==> config.mk <==
export PLATFORM = ihp-sg13g2
export DESIGN_NAME = arb4_rr_ctrl
export DESIGN_NICKNAME = d
export VERILOG_FILES = /design/src/rtl/arb4_rr_ctrl.sv
export SDC_FILE = /design/constraint.sdc
export NUM_CORES = 1
export LEC_CHECK = 0
export BUFFER_PORTS_ARGS = -buffer_cell sg13g2_buf_2
export CORE_MARGIN = 20
export CORE_UTILIZATION = 25
export CTS_CLUSTER_DIAMETER = 40
export CTS_CLUSTER_SIZE = 4
export DETAILED_ROUTE_END_ITERATION = 12
export PLACE_DENSITY = 0.52
export SYNTH_ARGS = -nofsm -noshare
export SYNTH_HDL_FRONTEND = slang
export SYNTH_SLANG_ARGS = --single-unit
export TNS_END_PERCENT = 5
==> constraint.sdc <==
create_clock -name clk -period 3.3 [get_ports clk]
set_clock_uncertainty 0.1 [all_clocks]
set_input_delay 0.165 -clock clk [delete_from_list [all_inputs] [get_ports clk]]
set_output_delay 0.165 -clock clk [all_outputs]
set_load 0.005 [all_outputs]
==> src/rtl/arb4_rr_ctrl.sv <==
// arb4_rr_ctrl: four-requester bus arbiter with fixed-priority or
// round-robin selection, one-hot registered grants, a hold limit and a
// mandatory idle cycle between consecutive grants.
module arb4_rr_ctrl #(
    parameter int DW       = 4,
    parameter int MAX_HOLD = 8
) (
    input  logic          clk,
    input  logic          rst,
    input  logic          mode,
    input  logic [3:0]    req,
    input  logic [DW-1:0] a,
    input  logic [DW-1:0] b,
    input  logic [DW-1:0] c,
    input  logic [DW-1:0] d,
    output logic [3:0]    gnt,
    output logic [DW-1:0] dout,
    output logic          dout_valid
);

    // The counter needs at least one bit, even when the hold limit is disabled.
    localparam int CW = (MAX_HOLD > 0) ? $clog2(MAX_HOLD + 1) : 1;
    localparam logic [CW-1:0] HOLD_LIM = CW'(MAX_HOLD);

    typedef enum logic {
        IDLE  = 1'b0,
        GRANT = 1'b1
    } state_t;

    state_t        state, state_next;
    logic [3:0]    gnt_next;
    logic [1:0]    last, last_next;
    logic [CW-1:0] cnt, cnt_next;
    logic [1:0]    win;
    logic [1:0]    cand;
    logic          found;
    logic          hold_expired;

    // Winner selection: highest index in fixed mode, or a rotating search
    // starting just below the last granted index in round-robin mode.
    always_comb begin
        win   = 2'd0;
        cand  = 2'd0;
        found = 1'b0;
        if (mode) begin
            for (int i = 0; i < 4; i++) begin
                if (req[i]) begin
                    win = 2'(i);
                end
            end
        end else begin
            for (int k = 1; k <= 4; k++) begin
                cand = last - 2'(k);
                if (!found && req[cand]) begin
                    win   = cand;
                    found = 1'b1;
                end
            end
        end
    end

    // The hold limit only applies when it is non-zero.
    assign hold_expired = (MAX_HOLD != 0) && (cnt == HOLD_LIM);

    // Next-state logic: arbitrate from IDLE, hold or release from GRANT.
    always_comb begin
        state_next = state;
        gnt_next   = gnt;
        last_next  = last;
        cnt_next   = cnt;
        case (state)
            IDLE: begin
                gnt_next = 4'b0000;
                if (|req) begin
                    gnt_next   = 4'b0001 << win;
                    cnt_next   = CW'(1);
                    last_next  = win;
                    state_next = GRANT;
                end
            end
            GRANT: begin
                if (!req[last] || hold_expired) begin
                    gnt_next   = 4'b0000;
                    state_next = IDLE;
                end else if (cnt != {CW{1'b1}}) begin
                    cnt_next = cnt + 1'b1;
                end
            end
            default: begin
                gnt_next   = 4'b0000;
                state_next = IDLE;
            end
        endcase
    end

    // State registers with synchronous reset overriding any grant in progress.
    always_ff @(posedge clk) begin
        if (rst) begin
            state <= IDLE;
            gnt   <= 4'b0000;
            last  <= 2'd0;
            cnt   <= '0;
        end else begin
            state <= state_next;
            gnt   <= gnt_next;
            last  <= last_next;
            cnt   <= cnt_next;
        end
    end

    // Output bus follows the registered grant combinationally.
    always_comb begin
        case (gnt)
            4'b1000: dout = a;
            4'b0100: dout = b;
            4'b0010: dout = c;
            4'b0001: dout = d;
            default: dout = '0;
        endcase
    end

    assign dout_valid = |gnt;

endmodule
==> results by group, run 1 <==
Critical path
  • Required @ worst endpoint: between 3 and 4 ns
  • CP Max Fanout: 8
  • Worst-path cell chain: buf_1 -> nor2b_1 -> a22oi_1 -> nor2_1 -> a21oi_1 -> o21ai_1 -> buf_2
  • Family with the most delay on the worst path: buffers and inverters
  • Worst r2r dst: last[0]
  • Reg2reg path depth: 7
  • Worst R2R Start: last[1]
  • CP max stage cell: dfrbpq_1
  • Critical Path AT: about 1.1 ns
  • CP bufs+invs: 2
  • Worst reg2reg setup slack: 2.03 ns
  • WS Path Type: register to output port
  • CP Launch Point: gnt[3]
  • Worst setup EP type: output port
  • Startpoint class of the critical path: register
  • CP peak stage delay: between 0.15 and 0.2 ns

STA
  • Final Hold Vio Count: 0
  • Setup TNS: 0 ns
  • Minimum clock period: 1.40 ns
  • Fmax: 715 MHz
  • Final setup fails: 0
  • Max-slew headroom: 0.885
  • Final slew viol count: 0
  • RSZ-0062 raised after global routing: no
  • Least-Margin Pin Slew: 0.289 ns
  • Max-fanout violation count: 0
  • Final Cycle Share: 0.424

Global routing
  • Largest net degree at the start of global routing: 9
  • Global route overflow: 0
  • GRT Total Usage: 0.0337
  • Vias in the first global route: about 950
  • First-pass GRT wire length: roughly 5500 um
  • Antenna violations before repair: 0

Detailed routing
  • DR vias: around 960
  • Routed WL: about 3500 um
  • DR WL Metal4: 28 um
  • Max layer used: Metal4
  • 1st-pass router iterations: 4
  • DRC Markers: 0
  • WL Metal3: between 1500 and 2000 um
  • Routed WL per cell: around 21 um
  • DRT iter0 DRCs: between 50 and 60
  • Via/cell ratio: ~5.9
  • Wl on Metal2: 1580 um
  • Routed Antenna Nets: 0

Min path
  • Hold Crit Endpoint: cnt[2]
  • Hold path depth: 2
  • HP Class: input port to register
  • Worst hold path startpoint: rst

Floorplanning
  • Die Area: 0.0143 sq mm
  • Core area: ~0.0060 sq mm
  • Initial Util: 0.264
  • Die H: 119 um
  • Die W: 119 um
  • IO Pins: 32
  • Row cnt: 20
  • # Taps: 0

Logic synthesis
  • Syn avg cell area: 13.5 sq um
  • Main area contributors after synthesis: dfrbpq_1 (34%), a21oi_1 (8.0%), nor2_1 (6.9%), nand2b_1 (5.7%), o21ai_1 (5.2%)
  • Number of synthesized register bits: 11
  • Post-synth top area share: 0.341
  • Sequential area share after synthesis: 0.341
  • Dominant cell type by area after synthesis: dfrbpq_1
  • Main synth FF type: dfrbpq_1
  • Cells after Synth: ~120
  • Synth Warn #: 1
  • Mapped Area: about 0.0016 sq mm
  • Synth cell types: 25

Clocking
  • Clock latency on the worst-skew pair: roughly 0.17 ns
  • Postcts setup bufs: 0
  • Clock buffer depth: 2
  • Clock transition at path regs: around 0.04 ns
  • CTS H-tree depth: 1
  • Post-CTS sizing: 0
  • Clock buffers created by TritonCTS: 3
  • CTS root buf: buf_4
  • CTS tree: done
  • CTS hold repair buffers: 0
  • Clock sinks: 11

Final layout
  • Fin util: 0.326
  • Post-Layout Cell Count: 163
  • Area grow syn2layout: 23.6%
  • Most frequent cells in the layout: buf_2 (31), nor2_1 (15), a21oi_1 (14)
  • Ant. Diodes: 0
  • Leading cell type in the layout, fill and taps excluded: buf_2
  • Final #Nets: 187
  • Layout cell share with drive strength beyond 1: 0.245

Flow run
  • Max Cap Viol: 0

Power and ir drop
  • Total chip power: 347 uW
  • Pwr dens: around 180 mW/mm^2
  • Peak supply drop: roughly 1.5 mV
  • P_leak: about 260 nW

Placement
  • Port-buffer cells: 31
  • Final RePlAce weighted congestion: between 0.5 and 0.6
  • Total placed cells including tap cells: 159
  • Hpwl dp: between 2000 and 3000 um

Status
  • Status: finished, final reports clean
## logic make-up (layout without fill, tap and decap cells)
logic type | count (synthesis) | after routing | synth area share
simple gates | 56 | 56 | 0.310
compound gates | 36 | 36 | 0.234
flops | 11 | 11 | 0.341
buf+inv | 10 | 46 | 0.0621
mux | 3 | 3 | 0.0471
other cells | 1 | 11 | 0.00460
## where the power goes
group / switching, mW / internal [mW]
registers: 0.00831 / 0.192
clock network: 0.0296 / 0.0343
logic: 0.0419 / 0.0404
total: 0.0799 / 0.266
## registers in the layout, summed over array words and instances, names as in the netlist
| signal | count |
|---|---|
| cnt | 4 |
| state | 1 |
| gnt | 4 |
| last | 2 |
## layer usage
layer,GRT usage,vias to the layer above
Metal1,-,501
Metal2,0.0787,450
Metal3,0.0585,12
Metal4,0,0
Metal5,0,-
## through the flow
| step | setup slack (ns) | hold slack, ns | area (sq um) |
|---|---|---|---|
| after floorplan | 2.23 | 0.124 | 1650 |
| after detailed placement | 2.04 | 0.215 | 1900 |
| final | 1.90 | 0.0381 | 1950 |
| after global routing | 1.78 | 0.0415 | 1950 |
| after CTS | 1.89 | 0.0370 | 1950 |
| after global placement | 2.11 | 0.214 | 1900 |
## synthesized netlist by cell type, types with 2 or more instances
cell type / n
nand2b_1: 10
a21oi_1: 14
buf_1: 2
nor2_1: 15
inv_1: 7
dfrbpq_1: 11
nand3_1: 6
nor2b_1: 6
a22oi_1: 7
and2_1: 3
mux2_1: 2
a21oi_2: 4
nor3_1: 6
o21ai_1: 9
nand2_1: 5
## worst reg2reg max path: stages, from the launching register on
cell,delay [ns]
dfrbpq_1,0.22
buf_1,0.16
nand2b_1,0.10
a21o_1,0.11
a21oi_2,0.05
a22oi_1,0.17
mux2_1,0.14
nor2b_1,0.10
## worst max path at each step
stage / to / depth (start not counted)
5_1_grt: dout[0] / 7
3_5_place_dp: last[0] / 7
6_report: dout[0] / 7
4_1_cts: dout[0] / 7
3_3_place_gp: last[0] / 7
2_1_floorplan: last[0] / 7
## cell type report
type,instances,area [sq um]
fill,413,4040
clock buffer,3,43.5
tie,11,79.8
multi-input combinational,95,934
inverter,7,38.1
clock inverter,1,5.44
sequential,11,539
timing repair buffer,35,310
Note: power is estimated with default switching activity, not from simulation.
==> inputs of run 2 (changes only) <==
==> constraint.sdc (replaced) <==
create_clock -name clk -period 1.4 [get_ports clk]
set_clock_uncertainty 0.1 [all_clocks]
set_input_delay 0.07 -clock clk [delete_from_list [all_inputs] [get_ports clk]]
set_output_delay 0.07 -clock clk [all_outputs]
set_load 0.005 [all_outputs]
==> results by group, run 2 (synthesis gave the netlist of run 1 again) <==
Status
  • Status: finished, final reports clean

STA
  • Fin Hold WS: 0.208 ns (+0.169 ns)
  • Final slew viol count: 0 (unchanged)
  • Max-slew headroom: 0.877 (-0.00774)
  • Least-Margin Pin Slew: 0.308 ns (+0.0194 ns)
  • Setup TNS: 0 ns (unchanged)
  • Minimum clock period: around 1.3 ns
  • Fin worst setup slack: 0.124 ns (-1.78 ns)
  • Final Cycle Share: 0.911
  • Final Hold Vio Count: 0 (unchanged)
  • Final setup fails: 0 (unchanged)
  • Fmax: between 700 and 800 MHz
  • Max-fanout violation count: 0 (unchanged)
  • RSZ-0062 raised after global routing: no

Clocking
  • Postcts setup bufs: 0 (unchanged)
  • Clock buffer depth: 2 (unchanged)
  • Clock latency on the worst-skew pair: 0.17 ns (about the same)
  • Clock buffers created by TritonCTS: 3 (unchanged)
  • CTS root buf: buf_4
  • Clock sinks: 11 (unchanged)
  • Clock transition at path regs: 0.04 ns (about the same)
  • Post-CTS sizing: 0 (unchanged)
  • CTS tree: done
  • CTS H-tree depth: 1 (unchanged)

Critical path
  • Critical Path End: dout[1]
  • Reg2reg path depth: 6 (-1)
  • Worst r2r dst: cnt[2]
  • Worst R2R Start: last[0]
  • Worst reg2reg setup slack: 0.21 ns (-1.82 ns)
  • CP Max Fanout: 8 (unchanged)
  • Startpoint class of the critical path: register
  • Required @ worst endpoint: 1.23 ns (-1.80 ns)
  • CP Launch Point: gnt[1]
  • Worst setup EP type: output port
  • CP peak stage delay: 0.27 ns (+0.08 ns)
  • Critical Path AT: 1.11 ns (-0.02 ns)
  • WS Path Type: register to output port
  • Worst-path cell chain: inv_1 -> nor3_1 -> a21oi_1 -> o21ai_1 -> buf_2
  • CP max stage cell: dfrbpq_1

Final layout
  • Fin util: 0.328 (+0.00273)
  • Final instance area: 0.00197 sq mm (+0.84%)
  • Post-Layout Cell Count: 164 (+0.61%)
  • Final #Nets: 188 (+0.53%)
  • Most frequent cells in the layout: buf_2 (31), nor2_1 (15), a21oi_1 (14)
  • Leading cell type in the layout, fill and taps excluded: buf_2
  • Biggest regs: cnt x4, gnt x4, last x2
  • Area grow syn2layout: 24.6%
  • Ant. Diodes: 0 (unchanged)
  • Layout cell share with drive strength beyond 1: 0.244 (-0.00150)

Detailed routing
  • Routed WL per cell: 22.0 um (+2.3%)
  • 1st-pass router iterations: 4 (unchanged)
  • DR WL Metal4: 48 um (+71%)
  • Wl on Metal2: 1660 um (+5.5%)
  • Via/cell ratio: 5.80 (-1.8%)
  • WL Metal3: 1890 um (-0.21%)
  • DRT iter0 DRCs: 37 (-35%)
  • Routed WL: 3600 um (+2.9%)
  • DR vias: 951 (-1.2%)
  • Max layer used: Metal4
  • Routed Antenna Nets: 0 (unchanged)
  • DRC Markers: 0 (unchanged)

Power and ir drop
  • Combinational Power Share: 0.236 (-0.002)
  • Int Pwr: 629 uW (+140%)
  • Switching Fraction: 0.232 (+0.00119)
  • P_leak: 256 nW (-0.46%)
  • Net Sw Power: 190 uW (+140%)
  • Total chip power: 820 uW (+140%)
  • Pwr dens: 417 mW/mm^2 (+130%)
  • Clock network fraction of total power: 0.188 (+0.003)
  • Peak supply drop: 2.51 mV (+63%)
  • Sequential share of power: 0.576 (about the same)

Placement
  • Placed instance area: 0.00190 sq mm (unchanged)
  • Port-buffer cells: 31 (unchanged)
  • Setup WS pre-CTS: 0.229 ns (-1.81 ns)
  • Hpwl dp: 3000 um (+3.2%)
  • Final RePlAce weighted congestion: 0.536 (+0.51%)
  • Total placed cells including tap cells: 159 (unchanged)

Floorplanning
  • Die W: 119 um (unchanged)
  • Row cnt: 20 (unchanged)
  • IO Pins: 32 (unchanged)
  • Die Area: 0.0143 sq mm (unchanged)
  • Core area: 0.00599 sq mm (unchanged)
  • Initial Util: 0.264 (unchanged)
  • # Taps: 0 (unchanged)
  • Die H: 119 um (unchanged)

Global routing
  • Antenna violations before repair: 0 (unchanged)
  • Vias in the first global route: 978 (+3.3%)
  • First-pass GRT wire length: 5730 um (+4.0%)
  • Largest net degree at the start of global routing: 9 (unchanged)
  • GRT Total Usage: 0.0354 (+0.00167)
  • Global route overflow: 0 (unchanged)

Min path
  • HP Class: input port to register

Flow run
  • Max Cap Viol: 0 (unchanged)
-- run 2: power groups by stage --
stage          sequential, mW  clock, mW  combinational [mW]
5_1_grt                 0.475      0.172               0.215
3_3_place_gp            0.477          0               0.188
2_1_floorplan           0.474          0               0.132
6_report                0.472      0.154               0.194
4_1_cts                 0.472      0.160               0.194
3_5_place_dp            0.477          0               0.192
-- run 2: how the worst min path moves through the flow --
stage,startpoint,endpoint,slack (ns),depth (start not counted)
2_1_floorplan,rst,cnt[3],0.03,1
3_3_place_gp,rst,state,0.13,2
3_5_place_dp,rst,last[0],0.13,2
4_1_cts,mode,gnt[2],0.20,5
5_1_grt,mode,gnt[0],0.24,5
6_report,mode,gnt[0],0.21,5
-- run 2: final cells by class --
cell class                 instances  area [sq um]
clock inverter                     1          5.44
tie                               11          79.8
inverter                           7          38.1
fill                             415          4020
timing repair buffer              36           327
sequential                        11           539
multi-input combinational         95           934
clock buffer                       3          43.5
-- run 2: critical path, delay by kind of cell (launching register included) --
kind | cells | cell delay, ns
flops | 1 | 0.27
compound gates | 2 | 0.25
buf+inv | 2 | 0.22
simple gates | 1 | 0.20
-- run 2: timing repair --
action,4_1_cts,5_1_grt
hold endpoints to repair,3,0
hold buffers,1,0
endpoints found under the setup margin,0,0
-- run 2: metal layers --
metal   vias to the layer above  GRT usage
Metal1                      504          -
Metal2                      437     0.0861
Metal3                       10     0.0587
Metal4                        0          0
Metal5                        -          0
==> inputs of run 3 (changes only) <==
--- a/config.mk
+++ b/config.mk
@@ -5,13 +5,14 @@
 export SDC_FILE = /design/constraint.sdc
 export NUM_CORES = 1
 export LEC_CHECK = 0
+export ABC_AREA = 1
 export BUFFER_PORTS_ARGS = -buffer_cell sg13g2_buf_2
 export CORE_MARGIN = 20
 export CORE_UTILIZATION = 25
 export CTS_CLUSTER_DIAMETER = 40
 export CTS_CLUSTER_SIZE = 4
 export DETAILED_ROUTE_END_ITERATION = 12
-export PLACE_DENSITY = 0.52
+export PLACE_DENSITY = 0.51
 export SYNTH_ARGS = -nofsm -noshare
 export SYNTH_HDL_FRONTEND = slang
 export SYNTH_SLANG_ARGS = --single-unit
==> results by group, run 3 <==
Status
  • Status: finished, final reports clean

Min path
  • HP Class: input port to register
  • Worst hold path startpoint: rst
  • Hold path depth: 4 (-1)
  • Hold Crit Endpoint: last[0]

Clocking
  • Clock latency on the worst-skew pair: 0.17 ns (about the same)
  • CTS tree: done
  • CTS hold repair buffers: 0 (-1)
  • Clock buffer depth: 2 (unchanged)
  • CTS root buf: buf_4
  • Post-CTS sizing: 0 (unchanged)
  • Clock buffers created by TritonCTS: 3 (unchanged)
  • CTS H-tree depth: 1 (unchanged)
  • Clock sinks: 11 (unchanged)
  • Clock transition at path regs: 0.04 ns (about the same)
  • Postcts setup bufs: 0 (unchanged)

Final layout
  • Biggest regs: cnt x4, gnt x4, last x2
  • Ant. Diodes: 0 (unchanged)
  • Most frequent cells in the layout: nand2_1 (35), buf_2 (31), inv_1 (15)
  • Post-Layout Cell Count: 189 (+15%)
  • Fill count: 470 (+13%)
  • Final #Nets: 213 (+13%)
  • Layout cell share with drive strength beyond 1: 0.317 (+0.0736)
  • Leading cell type in the layout, fill and taps excluded: nand2_1
  • Area grow syn2layout: 20.0%

Global routing
  • Largest net degree at the start of global routing: 9 (unchanged)
  • Vias in the first global route: 966 (-1.2%)
  • First-pass GRT wire length: 5620 um (-2.0%)
  • Global route overflow: 0 (unchanged)
  • Antenna violations before repair: 0 (unchanged)
  • GRT Total Usage: 0.0318 (-0.00354)

Logic synthesis
  • Sequential area share after synthesis: 0.307 (-0.0342)
  • Synth cell types: 25 (unchanged)
  • Mapped Area: 0.00175 sq mm (+11%)
  • Synth Warn #: 1 (unchanged)
  • Main area contributors after synthesis: dfrbpq_1 (31%), nand2_1 (14%), nand2_2 (8.7%), a21oi_1 (6.2%), nor2_1 (5.8%)
  • Top cells by instance count after synthesis: nand2_1 (35), inv_1 (14), nand2_2 (14), nor2_1 (14), a21oi_1 (12)
  • Number of synthesized register bits: 11 (unchanged)
  • Syn avg cell area: 12.2 sq um (-9.7%)
  • Cells after Synth: 144 (+23%)
  • Most common cell in the synthesized netlist: nand2_1
  • Main synth FF type: dfrbpq_1
  • Dominant cell type by area after synthesis: dfrbpq_1
  • Post-synth top area share: 0.307 (-0.0342)

Power and ir drop
  • Combinational Power Share: 0.334 (+0.098)
  • Pwr dens: 466 mW/mm^2 (+12%)
  • Peak supply drop: 6.26 mV (+150%)
  • Switching Fraction: 0.297 (+0.0648)
  • Net Sw Power: 291 uW (+53%)
  • Sequential share of power: 0.514 (-0.062)
  • P_leak: 287 nW (+12%)
  • Int Pwr: 690 uW (+9.7%)
  • Clock network fraction of total power: 0.152 (-0.036)

Floorplanning
  • Die Area: 0.0153 sq mm (+7.4%)
  • Initial Util: 0.265 (+0.00101)
  • Die H: 124 um (+3.6%)
  • IO Pins: 32 (unchanged)
  • Core area: 0.00663 sq mm (+11%)
  • Row cnt: 21 (+5.0%)
  • Die W: 124 um (+3.6%)
  • # Taps: 0 (unchanged)

Critical path
  • Worst r2r dst: gnt[3]
  • Family with the most delay on the worst path: simple AND/OR/NAND/NOR gates
  • WS Path Type: register to register
  • Stages on the worst setup path: 10 (+5)
  • Worst-path cell chain: xor2_1 -> nand2_2 -> nand2_2 -> inv_1 -> o21ai_1 -> nand2_1 -> nor2b_1 -> nor2b_2 -> nand2_1 -> a21oi_2
  • CP Max Fanout: 7 (-1)
  • Startpoint class of the critical path: register
  • CP max stage cell: dfrbpq_1
  • Required @ worst endpoint: 1.35 ns (+0.12 ns)
  • Worst R2R Start: last[1]
  • CP bufs+invs: 1 (-1)
  • CP peak stage delay: 0.27 ns (about the same)
  • Worst reg2reg setup slack: 0.11 ns (-0.10 ns)
  • Worst setup EP type: register
  • Reg2reg path depth: 10 (+4)
  • Critical Path AT: 1.23 ns (+0.12 ns)

Placement
  • Final RePlAce weighted congestion: 0.578 (+7.9%)
  • Port-buffer cells: 31 (unchanged)
  • Total placed cells including tap cells: 185 (+16%)
  • Hpwl dp: 3190 um (+6.1%)

Detailed routing
  • DRT iter0 DRCs: 28 (-24%)
  • Routed WL per cell: 19.2 um (-13%)
  • 1st-pass router iterations: 4 (unchanged)
  • DR vias: 986 (+3.7%)
  • Routed Antenna Nets: 0 (unchanged)
  • Routed WL: 3620 um (+0.64%)
  • DRC Markers: 0 (unchanged)
  • Via/cell ratio: 5.22 (-10%)

STA
  • RSZ-0062 raised after global routing: no
  • Least-Margin Pin Slew: 0.205 ns (-0.103 ns)
  • Final Hold Vio Count: 0 (unchanged)
  • Fmax: 777 MHz (-0.88%)
  • Fin Hold WS: 0.0209 ns (-0.187 ns)
  • Max-slew headroom: 0.918 (+0.0413)
  • Final slew viol count: 0 (unchanged)
  • Final setup fails: 0 (unchanged)
  • Max-fanout violation count: 0 (unchanged)
  • Final Cycle Share: 0.920 (+0.00811)
  • Minimum clock period: 1.29 ns (+0.0113 ns)
  • Setup TNS: 0 ns (unchanged)

Flow run
  • Max Cap Viol: 0 (unchanged)
==> run 3: cell count changes in the layout (fill, tap and decap cells not counted), moves of 2 or more <==
cell | previous run | this run
nand2_1 | 5 | 35
nand2_2 | 1 | 14
nand2b_1 | 10 | 1
inv_1 | 8 | 15
nor2b_1 | 6 | 1
nor2_2 | 0 | 3
nor3_1 | 6 | 3
o21ai_1 | 9 | 6
a21oi_1 | 14 | 12
mux2_1 | 2 | 0
==> run 3: per-stage QoR <==
stage / power (mW) / utilization / cell area, sq um / setup slack (ns)
4_1_cts: 0.992 / 0.317 / 2100 / 0.0305
5_1_grt: 1.05 / 0.317 / 2100 / 0.0121
6_report: 0.982 / 0.317 / 2100 / 0.113
2_1_floorplan: 0.755 / - / 1830 / 0.242
3_5_place_dp: 0.840 / 0.310 / 2050 / 0.0520
3_3_place_gp: 0.845 / 0.310 / 2050 / 0.0316
==> run 3: cells by family (layout without fill, tap and decap cells) <==
family | count (synthesis) | count (layout) | synth area share
AND/OR/NAND/NOR | 79 | 79 | 0.378
other | 1 | 11 | 0.00414
flip-flops | 11 | 11 | 0.307
XOR/XNOR | 2 | 2 | 0.0165
AO/OA/AOI/OAI | 32 | 32 | 0.191
buffers and inverters | 19 | 54 | 0.103
==> run 3: layout make-up <==
type | instances | area, sq um | area share
Inverter | 16 | 105 | 0.0500
Timing Repair Buffer | 34 | 303 | 0.144
Tie cell | 11 | 79.8 | 0.0379
Sequential cell | 11 | 541 | 0.257
Clock buffer | 3 | 43.5 | 0.0207
Multi-Input combinational cell | 113 | 1030 | 0.488
Clock inverter | 1 | 5.44 | 0.00259
==> run 3: routing by layer <==
layer / vias up / global-route usage / wire length (um)
Metal1: 558 / - / -
Metal2: 422 / 0.0653 / 1620
Metal3: 6 / 0.0619 / 1970
Metal4: 0 / 0 / 27
Metal5: - / 0 / 0
==> run 3: power by group through the flow <==
stage	clock [mW]	combinational [mW]	sequential, mW
floorplan	0	0.258	0.497
global placement	0	0.336	0.509
detailed placement	0	0.330	0.509
CTS	0.157	0.332	0.504
global route	0.169	0.369	0.508
finish	0.149	0.328	0.505
==> run 3: how the worst max path moves through the flow <==
stage	startpoint	end	slack [ns]
final	last[1]	gnt[3]	0.11
after global routing	last[1]	gnt[3]	0.01
after CTS	last[0]	gnt[3]	0.03
after detailed placement	last[0]	gnt[3]	0.05
after global placement	last[0]	gnt[3]	0.03
after floorplan	last[0]	cnt[0]	0.24
==> run 3: worst reg2reg max path, delay by kind of cell (launching register included) <==
family / cells / stage delay (ns)
AND/OR/NAND/NOR: 6 / 0.45
AO/OA/AOI/OAI: 2 / 0.10
buffers and inverters: 1 / 0.04
flip-flops: 1 / 0.27
XOR/XNOR: 1 / 0.20
